<file path="config.mk">
export PLATFORM = asap7
export DESIGN_NAME = exec_interval_monitor
export DESIGN_NICKNAME = d
export VERILOG_FILES = /design/src/rtl/exec_interval_monitor.sv
export SDC_FILE = /design/constraint.sdc
export NUM_CORES = 1
export LEC_CHECK = 0
export ABC_AREA = 1
export BUFFER_PORTS_ARGS = -buffer_cell BUFx3_ASAP7_75t_R
export CAP_MARGIN = 20
export CORE_MARGIN = 0.75
export CORE_UTILIZATION = 25
export CORNER = TC
export CTS_CLUSTER_SIZE = 8
export DETAILED_ROUTE_END_ITERATION = 16
export PLACE_DENSITY = 0.4
export SKIP_CTS_REPAIR_TIMING = 1
export SYNTH_ARGS = -nofsm -noshare
export SYNTH_HDL_FRONTEND = slang
export SYNTH_SLANG_ARGS = --single-unit
</file>
<file path="constraint.sdc">
# times in ps, capacitances in fF
create_clock -name in_clk -period 360 [get_ports in_clk]
set_input_delay 18 -clock in_clk [delete_from_list [all_inputs] [get_ports in_clk]]
set_output_delay 18 -clock in_clk [all_outputs]
set_load 2 [all_outputs]
</file>
<file path="src/rtl/exec_interval_monitor.sv">
// -----------------------------------------------------------------------------
// exec_interval_monitor
//
// Purpose:
//   Timestamps start/stop strobes from the monitored core against the
//   free-running execution-cycle count. It computes the elapsed cycles for
//   each execution and can optionally flag intervals that fall outside
//   [in_min, in_max]. Each {anomaly, interval} record goes into a small
//   circular FIFO, which is drained through a valid/ready read port.
//
// Configuration:
//   EXEC_MON_BOUNDS_EN - when defined, the bound comparators are built and
//                        the anomaly flag is computed. When undefined,
//                        in_min/in_max are ignored and out_anomaly is
//                        always 0.
//
// Parameters:
//   WIDTH - width of the cycle count and of the interval (default 32)
//   DEPTH - FIFO entries, a power of two that is at least 2 (default 8)
//
// Ports:
//   in_clk        clock
//   in_reset      synchronous, active-high reset
//   in_cycle      current execution cycle count
//   in_start      single-cycle pulse marking the start of an execution
//   in_stop       single-cycle pulse marking the end of an execution
//   in_min        lower bound on the interval, inclusive
//   in_max        upper bound on the interval, inclusive
//   in_ready      reader accepts the head record
//   out_valid     FIFO not empty
//   out_interval  interval of the head record
//   out_anomaly   bounds-violation flag of the head record
//   out_busy      a measurement is in progress (RUNNING)
//   out_overflow  sticky; set when a record was dropped on a full FIFO
//   out_count     FIFO occupancy
// -----------------------------------------------------------------------------
module exec_interval_monitor #(
  parameter int WIDTH = 32,
  parameter int DEPTH = 8
) (
  input  logic                     in_clk,
  input  logic                     in_reset,
  input  logic [WIDTH-1:0]         in_cycle,
  input  logic                     in_start,
  input  logic                     in_stop,
  input  logic [WIDTH-1:0]         in_min,
  input  logic [WIDTH-1:0]         in_max,
  input  logic                     in_ready,
  output logic                     out_valid,
  output logic [WIDTH-1:0]         out_interval,
  output logic                     out_anomaly,
  output logic                     out_busy,
  output logic                     out_overflow,
  output logic [$clog2(DEPTH):0]   out_count
);

  localparam int AW = $clog2(DEPTH);
  localparam int CW = AW + 1;

  typedef enum logic {
    ST_IDLE,
    ST_RUNNING
  } state_e;

  // Measurement FSM state
  state_e           state_q, state_d;
  logic [WIDTH-1:0] stamp_q, stamp_d;

  // FIFO bookkeeping. DEPTH is a power of two, so the pointers wrap on
  // their own.
  logic [AW-1:0]    wr_ptr_q, wr_ptr_d;
  logic [AW-1:0]    rd_ptr_q, rd_ptr_d;
  logic [CW-1:0]    count_q, count_d;
  logic             overflow_q, overflow_d;
  logic [WIDTH:0]   mem [DEPTH];      // {anomaly, interval}

  logic [WIDTH-1:0] interval;
  logic             anomaly;
  logic             rec_push;
  logic             fifo_full;
  logic             fifo_pop;
  logic             push_ok;
  logic [WIDTH:0]   head;

  // Modular subtraction, so a wrap of the cycle counter between start and
  // stop still gives the true elapsed count.
  assign interval = in_cycle - stamp_q;

`ifdef EXEC_MON_BOUNDS_EN
  assign anomaly = (interval < in_min) || (interval > in_max);
`else
  // The bounds are unused in this build. Reducing them here keeps them
  // visibly consumed.
  logic unused_bounds;
  assign unused_bounds = ^{in_min, in_max};
  assign anomaly       = 1'b0;
`endif

  // ---------------------------------------------------------------------------
  // FSM next state
  // ---------------------------------------------------------------------------
  always_comb begin
    // NOTE: every signal assigned in this block gets a default first. If a
    // path is left unassigned, a latch is inferred.
    state_d  = state_q;
    stamp_d  = stamp_q;
    rec_push = 1'b0;
    unique case (state_q)
      ST_IDLE: begin
        // A stop with no measurement open is ignored.
        if (in_start) begin
          stamp_d = in_cycle;
          state_d = ST_RUNNING;
        end
      end
      ST_RUNNING: begin
        if (in_stop) begin
          // The record uses the old stamp. A coincident start opens the
          // next measurement straight away.
          rec_push = 1'b1;
          if (in_start) begin
            stamp_d = in_cycle;
          end else begin
            state_d = ST_IDLE;
          end
        end else if (in_start) begin
          stamp_d = in_cycle;
        end
      end
      default: state_d = ST_IDLE;
    endcase
  end

  // ---------------------------------------------------------------------------
  // FIFO next state
  // ---------------------------------------------------------------------------
  assign fifo_full = (count_q == CW'(DEPTH));
  assign fifo_pop  = (count_q != '0) && in_ready;
  // When the FIFO is full, a push still succeeds if a pop frees the slot in
  // the same cycle.
  assign push_ok   = rec_push && (!fifo_full || fifo_pop);

  always_comb begin
    wr_ptr_d   = wr_ptr_q;
    rd_ptr_d   = rd_ptr_q;
    count_d    = count_q;
    overflow_d = overflow_q || (rec_push && fifo_full && !fifo_pop);
    if (push_ok) begin
      wr_ptr_d = wr_ptr_q + AW'(1);
    end
    if (fifo_pop) begin
      rd_ptr_d = rd_ptr_q + AW'(1);
    end
    unique case ({push_ok, fifo_pop})
      2'b10:   count_d = count_q + CW'(1);
      2'b01:   count_d = count_q - CW'(1);
      default: count_d = count_q;
    endcase
  end

  // ---------------------------------------------------------------------------
  // State registers
  // ---------------------------------------------------------------------------
  always_ff @(posedge in_clk) begin
    // NOTE: sequential state uses non-blocking assignments only, so every
    // flop samples its pre-edge inputs regardless of statement order.
    if (in_reset) begin
      state_q    <= ST_IDLE;
      stamp_q    <= '0;
      wr_ptr_q   <= '0;
      rd_ptr_q   <= '0;
      count_q    <= '0;
      overflow_q <= 1'b0;
    end else begin
      state_q    <= state_d;
      stamp_q    <= stamp_d;
      wr_ptr_q   <= wr_ptr_d;
      rd_ptr_q   <= rd_ptr_d;
      count_q    <= count_d;
      overflow_q <= overflow_d;
    end
  end

  // NOTE: the storage array is not reset. Its contents only become
  // observable through a valid pointer/count pair, and the outputs are
  // gated below, so stale data never escapes after a reset.
  always_ff @(posedge in_clk) begin
    if (!in_reset && push_ok) begin
      mem[wr_ptr_q] <= {anomaly, interval};
    end
  end

  // ---------------------------------------------------------------------------
  // Outputs
  // ---------------------------------------------------------------------------
  assign head         = mem[rd_ptr_q];
  assign out_valid    = (count_q != '0);
  assign out_interval = out_valid ? head[WIDTH-1:0] : '0;
  assign out_anomaly  = out_valid && head[WIDTH];
  assign out_busy     = (state_q == ST_RUNNING);
  assign out_overflow = overflow_q;
  assign out_count    = count_q;

endmodule

</file>
==> impl_metrics.toml, run 1 <==
[worst_setup_path]
cp.required_ps = 342
r2r_setup_slack_ps = 20
crit_type = "flop to output port"
cp_max_fo = 7
cp-start-kind = "flop"
arrival_ps = 361
critPathCaptureType = "output port"

[synth]
synth_adder_area_share = 0.002944
synth_flop_cell = "DFFHQNx1"
synth_top_area_frac = 0.3498
synth_comb_area_leader = "compound AO/OA/AOI/OAI gates"
synth_area_leaders = "DFFHQNx1, AO21x1, AOI21x1"
synthXorXnorAreaFrac = 0.04150
synth-simple-area-share = 0.1689
async_flop_share = 0
synth_area_sq_um = 252.6
synth_common_cells = "AO21x1, DFFHQNx1, AOI21x1"
synth_fp_nets = 2091
ys_types = 32
ys_seq_elements = 303
synth-compound-area-share = 0.3664
ys_seq_area_frac = 0.3498
ys_warn_count = 1
syn_inst = 1987
postSynthAreaPerCell_sq_um = 0.1271
synth_most_common_cell = "AO21x1"
synth_top_area_cell = "DFFHQNx1"

[drt]
drtAntennaViolNets = 0
initialDrtViolationCount = 265
wl_per_cell_microns = 2.913
wl_microns = 7158
vias = 18170
drc = 0
avgViaCountPerCell = 7.396
dr.pass1.iters = 6

[floorplan]
die-height_microns = 33.29
core_area_sq_um = 1003
die_w_microns = 33.29
row_count = 117
ios = 141
die_area_sq_um = 1108
initial_core_util = 0.2518

[sta]
final_max_slew_viol_count = 0
rsz0062_at_grt = "yes"
hold_ws_ps = 6.313
setup_slack_ps = -19.43
period_needed_ps = 379.4
fin_crit_sh = 1.054
fmax_mhz = 2636
finClkSkew_ps = 9.683
finalSetupViolCount = 32
slew_headroom = 0.5948
worstMarginPinSlew_ps = 129.7
finalHoldViolCount = 0

[layout]
fin_nets = 2261
diodes = 0
layout-drive-gt1-share = 0.2999
area_growth_pct = 14.84

[cts]
clk_pin_slew_ps = 12
cts_tree = "built"
cts_buffers = 43
htreeDepth = 2
clk_latency_ps = 96
clk_path_buf_depth = 3
cts-root-buf = "BUFx8"
clock_sinks = 303

[global_route]
grt.total_usage = 0.07371
grt_pass1_vias = 16340
gr-total-overflow = 0
grt_max_degree = 100
grt_pass1_wl_microns = 10040

[placed_design]
pre_cts_ws_ps = 10.51
routabilityCongestion = 0.5503
dp_hpwl_microns = 4490
io_buffers = 75

[run]
drv_cap = 0

[power]
p_per_area_nw_per_um2 = 14230
p_leak_nw = 272.6
vdd_drop_max_uv = 4615

[run_status]
violations = "negative setup slack"
status = "finished with violations"

[worst_hold_path]
min_path_type = "primary input to flop"
[final cells by class]
| class | count | area [sq um] |
|---|---|---|
| flip-flops and latches | 303 | 88.40 |
| inverters | 116 | 5.628 |
| multi-input cells | 1422 | 146.5 |
| well taps | 293 | 8.544 |
| fillers | 4610 | 713.0 |
| clock buffers | 50 | 13.57 |
| repair inverters | 1 | 0.08748 |
| clock inverters | 2 | 0.7582 |
| repair buffers | 269 | 26.59 |
| tie cells | 1 | 0.04374 |
[critical path, cell delays in order (launching register included)]
cell and delay, ps:
DFFHQNx3 85, BUFx6f 33, BUFx24 28, AO21x1 24, AO21x1 22, AO21x1 24, AOI21x1 20, BUFx3 24
[final timing paths]
check | cells past startpoint | start | to
setup / recovery | 7 | flop | out_interval[17]
hold reg to reg | 2 | mem[3][3]$_DFFE_PP_ | mem[3][3]$_DFFE_PP_
hold / removal | 5 | in_start | stamp_q[1]$_SDFFE_PP0P_
setup reg to reg | 12 | out_count[1]$_SDFFE_PP0P_ | out_count[3]$_SDFFE_PP0P_
[through the flow]
step                cell area [sq um]  utilization  cells  setup TNS (ps)  total power [mW]
finish                          290.1       0.2892   2457          -362.1             4.129
global route                    290.1       0.2892   2457          -872.7             4.282
CTS                             276.4       0.2755   2320           -1164             4.020
floorplan                       252.6            -   1987               0             2.386
global placement                262.0       0.2613   2268               0             2.774
detailed placement              262.0       0.2613   2268               0             2.779
[layout by cell type (no fill, tap or decap), types with 2 or more instances in the layout]
master,instances
AOI21x1,237
NOR3x1,2
AND3x1,10
DFFHQNx1,301
OAI21x1,173
AO21x1,458
XNOR2x1,4
BUFx6f,20
NAND2x1,109
INVx1,89
INVx2,21
BUFx3,121
BUFx16f,44
XNOR2x2,24
OA21x2,10
BUFx12f,9
FAx1,3
INVx3,4
XOR2x2,37
NOR2x2,20
AND2x2,144
NOR2x1,112
BUFx2,117
BUFx8,7
NAND2x2,30
CKINVDCx11,2
NAND3x1,10
OR3x1,3
OA211x2,30
[layer usage]
| metal | wire (microns) | track usage | part of all wire |
|---|---|---|---|
| M3 | 3653 | 0.1549 | 0.51 |
| M4 | 360 | 0.01360 | 0.050 |
| M5 | 131 | 0.01190 | 0.018 |
| M7 | 0 | 0 | 0 |
| M2 | 3013 | 0.1756 | 0.42 |
| M6 | 0 | 0 | 0 |
[power by group]
part,total (mW),internal (mW),switching (mW)
clock network,1.24,0.789,0.452
logic,1.63,0.742,0.883
registers,1.26,1.19,0.0694
[sequential cells by signal, summed over array words and instances (netlist names), named ones only]
| signal | flops |
|---|---|
| out_count | 4 |
| wr_ptr_q | 3 |
| out_overflow | 1 |
| rd_ptr_q | 3 |
| stamp_q | 32 |
| mem | 256 |
| out_busy | 1 |
[logic make-up (layout without fill, tap and decap cells)]
group / after synthesis / count (layout)
AND/OR/NAND/NOR: 444 / 444
buffers and inverters: 261 / 438
flip-flops: 303 / 303
XOR/XNOR: 65 / 65
adder cells (fa/ha/maj): 4 / 4
AO/OA/AOI/OAI: 909 / 909
other: 1 / 1
Note: power is estimated with default switching activity, not from simulation.
==> inputs of run 2 (changes only) <==
--- a/config.mk
+++ b/config.mk
@@ -6,14 +6,14 @@
 export NUM_CORES = 1
 export LEC_CHECK = 0
 export ABC_AREA = 1
-export BUFFER_PORTS_ARGS = -buffer_cell BUFx3_ASAP7_75t_R
 export CAP_MARGIN = 20
 export CORE_MARGIN = 0.75
 export CORE_UTILIZATION = 25
 export CORNER = TC
 export CTS_CLUSTER_SIZE = 8
 export DETAILED_ROUTE_END_ITERATION = 16
-export PLACE_DENSITY = 0.4
+export DONT_BUFFER_PORTS = 1
+export PLACE_DENSITY = 0.39
 export SKIP_CTS_REPAIR_TIMING = 1
 export SYNTH_ARGS = -nofsm -noshare
 export SYNTH_HDL_FRONTEND = slang
==> impl_metrics.toml, run 2 (synthesized netlist as in run 1, its figures left out) <==
[run_status]
status = "finished with violations"
violations = "negative setup slack"

[layout]
top_register = "mem"
largest_register_ffs = 256
fin_nets = 2241
layout-drive-gt1-share = 0.2936
final_common_cell = "AO21x1"
area_growth_pct = 13.78
diodes = 0
regArea_sq_um = 88.40
multiInputGateArea_sq_um = 146.4
nFillCells = 4567
mostFrequentLayoutCells = "AO21x1, DFFHQNx1, AOI21x1, OAI21x1, BUFx2"
instances_no_fill = 2439

[run]
drv_cap = 0

[worst_hold_path]
hold_end = "mem[1][18]$_DFFE_PP_"
min_path_type = "primary input to flop"
holdPathStages = 3
hp-start = "in_cycle[18]"

[power]
p_per_area_nw_per_um2 = 13970
internal-power_mw = 2.635
p_leak_nw = 268.1
switching_share = 0.3440
vdd_drop_max_uv = 4426
p_comb_frac = 0.372
netSwitchingPower_mw = 1.381
finalPower_mw = 4.016
clockPowerShare = 0.314
seqPwrFrac = 0.313

[sta]
setup_slack_ps = -7.176
final_max_slew_viol_count = 0
finClkSkew_ps = 11.24
rsz0062_at_grt = "yes"
finalSetupViolCount = 7
slew_headroom = 0.6143
fmax_mhz = 2723
worstMarginPinSlew_ps = 123.4
fin_setup_tns_ps = -17.91
period_needed_ps = 367.2
finalHoldViolCount = 0
fin_crit_sh = 1.020

[worst_setup_path]
r2r_start = "stamp_q[9]$_SDFFE_PP0P_"
crit_type = "flop to output port"
arrival_ps = 349
worstReg2RegEnd = "mem[1][29]$_DFFE_PP_"
cp-start-kind = "flop"
critPathCaptureType = "output port"
r2r_setup_slack_ps = 18
cp.required_ps = 342
reg2regPathDepth = 10
cp_max_fo = 7

[floorplan]
core_area_sq_um = 1003
ios = 141
die_w_microns = 33.29
die-height_microns = 33.29
initial_core_util = 0.2518
row_count = 117
die_area_sq_um = 1108

[global_route]
gr-total-overflow = 0
grt_pass1_vias = 15890
grt_max_degree = 63
grt.total_usage = 0.07451
grt_pass1_wl_microns = 10040

[drt]
wl_per_cell_microns = 3.024
avgViaCountPerCell = 7.441
vias = 18150
drc = 0
initialDrtViolationCount = 272
drtAntennaViolNets = 0
dr.pass1.iters = 3
wl_microns = 7375

[cts]
cts_tree = "built"
clock_sinks = 303
htreeDepth = 2
clk_pin_slew_ps = 10
cts-root-buf = "BUFx8"
clk_latency_ps = 98
cts_buffers = 43
clk_path_buf_depth = 3

[placed_design]
dp.cells = 2207
dp_hpwl_microns = 4634
routabilityCongestion = 0.5438
io_buffers = 0
[run 2: how the worst max path moves through the flow]
stage | start | to | cells after the start
global placement | out_count[1]$_SDFFE_PP0P_ | out_count[3]$_SDFFE_PP0P_ | 12
detailed placement | out_count[1]$_SDFFE_PP0P_ | out_count[3]$_SDFFE_PP0P_ | 12
global route | flop | out_interval[31] | 7
CTS | flop | out_interval[11] | 6
floorplan | out_count[3]$_SDFFE_PP0P_ | out_count[3]$_SDFFE_PP0P_ | 13
finish | flop | out_interval[0] | 7
[run 2: final cells by class]
cell class,instances,share of cell area
Multi-Input combinational cell,1422,0.5095
Sequential cell,303,0.3076
Tap cell,293,0.02973
Inverter,116,0.01958
Clock inverter,2,0.001826
Timing Repair Buffer,247,0.08208
Clock buffer,52,0.04860
Timing Repair inverter,3,0.0009638
Tie cell,1,0.0001522
[run 2: layer usage]
layer / routed length (microns) / vias to the layer above / track usage
M5: 146 / 0 / 0.01570
M6: 0 / 0 / 0
M2: 3093 / 10420 / 0.1777
M3: 3704 / 638 / 0.1498
M1: - / 6965 / -
M7: 0 / - / 0
M4: 431 / 124 / 0.01874
[run 2: worst max-delay path: stages (launching register included)]
cell,delay (ps)
DFFHQNx3,71
BUFx12f,26
BUFx3,22
BUFx4,28
AO21x1,21
AO21x1,22
AO21x1,24
AOI21x1,32
[run 2: per-stage QoR]
stage          hold slack, ps  setup WS [ps]  area [sq um]  utilization
5_1_grt                0.8260         -20.11         287.4       0.2865
6_report                5.324         -7.176         287.4       0.2865
3_3_place_gp            14.06          19.09         256.4       0.2556
2_1_floorplan           12.71          14.52         252.6            -
4_1_cts                -92.06         -56.70         270.9       0.2700
3_5_place_dp            14.09          21.00         256.4       0.2556
[run 2: power by group through the flow]
stage | Clock (mW) | Sequential [mW] | Combinational, mW
after global routing | 1.32 | 1.26 | 1.58
final | 1.26 | 1.26 | 1.50
after CTS | 1.28 | 1.26 | 1.34
after floorplan | 0 | 1.27 | 1.11
after global placement | 0 | 1.28 | 1.33
after detailed placement | 0 | 1.29 | 1.33
==> inputs of run 3 (changes only) <==
--- a/config.mk
+++ b/config.mk
@@ -5,7 +5,6 @@
 export SDC_FILE = /design/constraint.sdc
 export NUM_CORES = 1
 export LEC_CHECK = 0
-export ABC_AREA = 1
 export CAP_MARGIN = 20
 export CORE_MARGIN = 0.75
 export CORE_UTILIZATION = 25
==> impl_metrics.toml, run 3 <==
[run_status]
status = "finished with violations"
violations = "negative setup slack"

[layout]
postLayoutCoreUtil = 0.3006
fin_area_sq_um = 285.3
area_growth_pct = 19.92
diodes = 0
nFillCells = 4395
fin_nets = 2223
layout-drive-gt1-share = 0.4619
multiInputGateArea_sq_um = 133.7
regArea_sq_um = 88.41
mostFrequentLayoutCells = "DFFHQNx1, NAND2x1, OA211x2, BUFx2, INVx1"
top_register = "mem"
largest_register_ffs = 256
final_common_cell = "DFFHQNx1"

[drt]
avgViaCountPerCell = 7.320
dr.pass1.iters = 3
initialDrtViolationCount = 336
wl_per_cell_microns = 2.813
vias = 17670
drtAntennaViolNets = 0
wl_microns = 6791
drc = 0

[synth]
ys_seq_area_frac = 0.3714
ys_warn_count = 1
synth_most_common_cell = "DFFHQNx1"
synth_common_cells = "DFFHQNx1, NAND2x1, OA211x2"
ys_types = 42
synth_fp_nets = 1980
synth_top_area_cell = "DFFHQNx1"
synth_top_area_frac = 0.3714
synth_flop_cell = "DFFHQNx1"
postSynthAreaPerCell_sq_um = 0.1268
synth_area_leaders = "DFFHQNx1, NAND2x1, OA211x2"
syn_inst = 1876
synth_area_sq_um = 237.9
ys_seq_elements = 303
async_flop_share = 0

[placed_design]
dp_hpwl_microns = 4178
pre_cts_ws_ps = -9.444
routabilityCongestion = 0.5411
placed_area_sq_um = 249.2
io_buffers = 0

[sta]
slew_headroom = 0.3836
period_needed_ps = 391.1
rsz0062_at_grt = "yes"
setup_slack_ps = -31.08
worstMarginPinSlew_ps = 197.2
finClkSkew_ps = 10.51
finalSetupViolCount = 60
fmax_mhz = 2557
hold_ws_ps = 1.557
finalHoldViolCount = 0
fin_crit_sh = 1.086
final_max_slew_viol_count = 0

[worst_setup_path]
cpLargestDelayFamily = "flip-flops"
arrival_ps = 373
cp-start-kind = "flop"
slowest_stage = "DFFHQNx3"
slowest_delay_ps = 80
cp_max_fo = 10
crit_path_cell_trace = "BUFx16f, BUFx6f, BUFx12f, NAND2x1, OA211x2, OR3x1, AND3x4"
crit_type = "flop to output port"
crit_buf_inv = 3
r2r_start = "stamp_q[0]$_SDFFE_PP0P_"
cp.required_ps = 342
critPathCaptureType = "output port"

[global_route]
use_m3 = 0.1351
grtUsagem4 = 0.02016
gr-total-overflow = 0
grt_pass1_wl_microns = 8983
grt_pass1_vias = 14700
busiest_layer = "M2"
grt_max_degree = 55
use_m2 = 0.1749
grt.total_usage = 0.07048

[run]
drv_cap = 0

[cts]
clk_pin_slew_ps = 11
htreeDepth = 2
clk_latency_ps = 98
cts-root-buf = "BUFx8"
cts_buffers = 43
clk_path_buf_depth = 3
cts_tree = "built"
clock_sinks = 303

[floorplan]
initial_core_util = 0.2507
die-height_microns = 32.35
die_w_microns = 32.35
core_area_sq_um = 949.1
die_area_sq_um = 1046
row_count = 114
ios = 141

[power]
p_per_area_nw_per_um2 = 14690
seqPwrFrac = 0.304
switching_share = 0.3128
internal-power_mw = 2.880
netSwitchingPower_mw = 1.311
finalPower_mw = 4.191
p_comb_frac = 0.394
vdd_drop_max_uv = 5000
clockPowerShare = 0.302
p_leak_nw = 290.7

[worst_hold_path]
hp-start = "in_cycle[0]"
min_path_type = "primary input to flop"
## run 3: cell types whose count changed in the layout (fill, tap and decap cells not counted), sizes merged, moves of 31 or more
cell / delta
AO21: -329
AOI21: -178
OAI21: -169
OA211: +168
NAND2: +157
OA21: +127
BUF: +77
NOR2: -65
OR3: +52
OR2: +31
## run 3: kinds of logic (layout without fill, tap and decap cells)
logic type	count (synthesis)	count (layout)	synth area share
xor+xnor	63	63	0.04253
buf+inv	276	527	0.06906
simple gates	653	654	0.2441
fa+ha+maj	9	9	0.005883
compound gates	571	571	0.2669
other cells	1	1	0.0001838
flops	303	303	0.3714
## run 3: cell type report
class / count / share of cell area
Multi-Input combinational cell: 1297 / 0.4686
Tap cell: 286 / 0.02923
Tie cell: 1 / 0.0001533
Inverter: 149 / 0.02340
Sequential cell: 303 / 0.3099
Clock inverter: 2 / 0.001840
Timing Repair Buffer: 324 / 0.1179
Clock buffer: 52 / 0.04895
## run 3: per-layer routing
layer / up-vias / wire length (microns)
M6: 0 / 0
M2: 10050 / 3110
M4: 107 / 397
M1: 6850 / -
M5: 0 / 125
M7: - / 0
M3: 662 / 3158
## run 3: power by group through the flow
stage	Combinational, mW	Sequential (mW)	Clock [mW]
6_report	1.65	1.27	1.27
5_1_grt	1.74	1.28	1.32
4_1_cts	1.37	1.27	1.29
3_5_place_dp	1.36	1.29	0
3_3_place_gp	1.36	1.29	0
2_1_floorplan	1.11	1.29	0
## run 3: final timing paths
| check | to | slack [ps] | depth (start not counted) |
|---|---|---|---|
| setup reg to reg | mem[4][22]$_DFFE_PP_ | -7 | 9 |
| hold reg to reg | mem[4][6]$_DFFE_PP_ | 55 | 1 |
| setup / recovery | out_interval[20] | -31 | 7 |
| hold / removal | mem[6][1]$_DFFE_PP_ | 2 | 3 |
## run 3: stage by stage
step	instances	setup TNS, ps
2_1_floorplan	1876	-55.42
6_report	2414	-825.4
5_1_grt	2414	-1637
4_1_cts	2209	-1532
3_3_place_gp	2155	-294.5
3_5_place_dp	2155	-197.3
## run 3: worst reg2reg max path: stages (launching register included)
cell      delay, ps
DFFHQNx1         54
NOR2x1           21
FAx1             27
MAJx2            33
MAJx2            30
AO32x1           41
AO211x2          38
AO21x1           29
XOR2x2           46
OA21x2           29
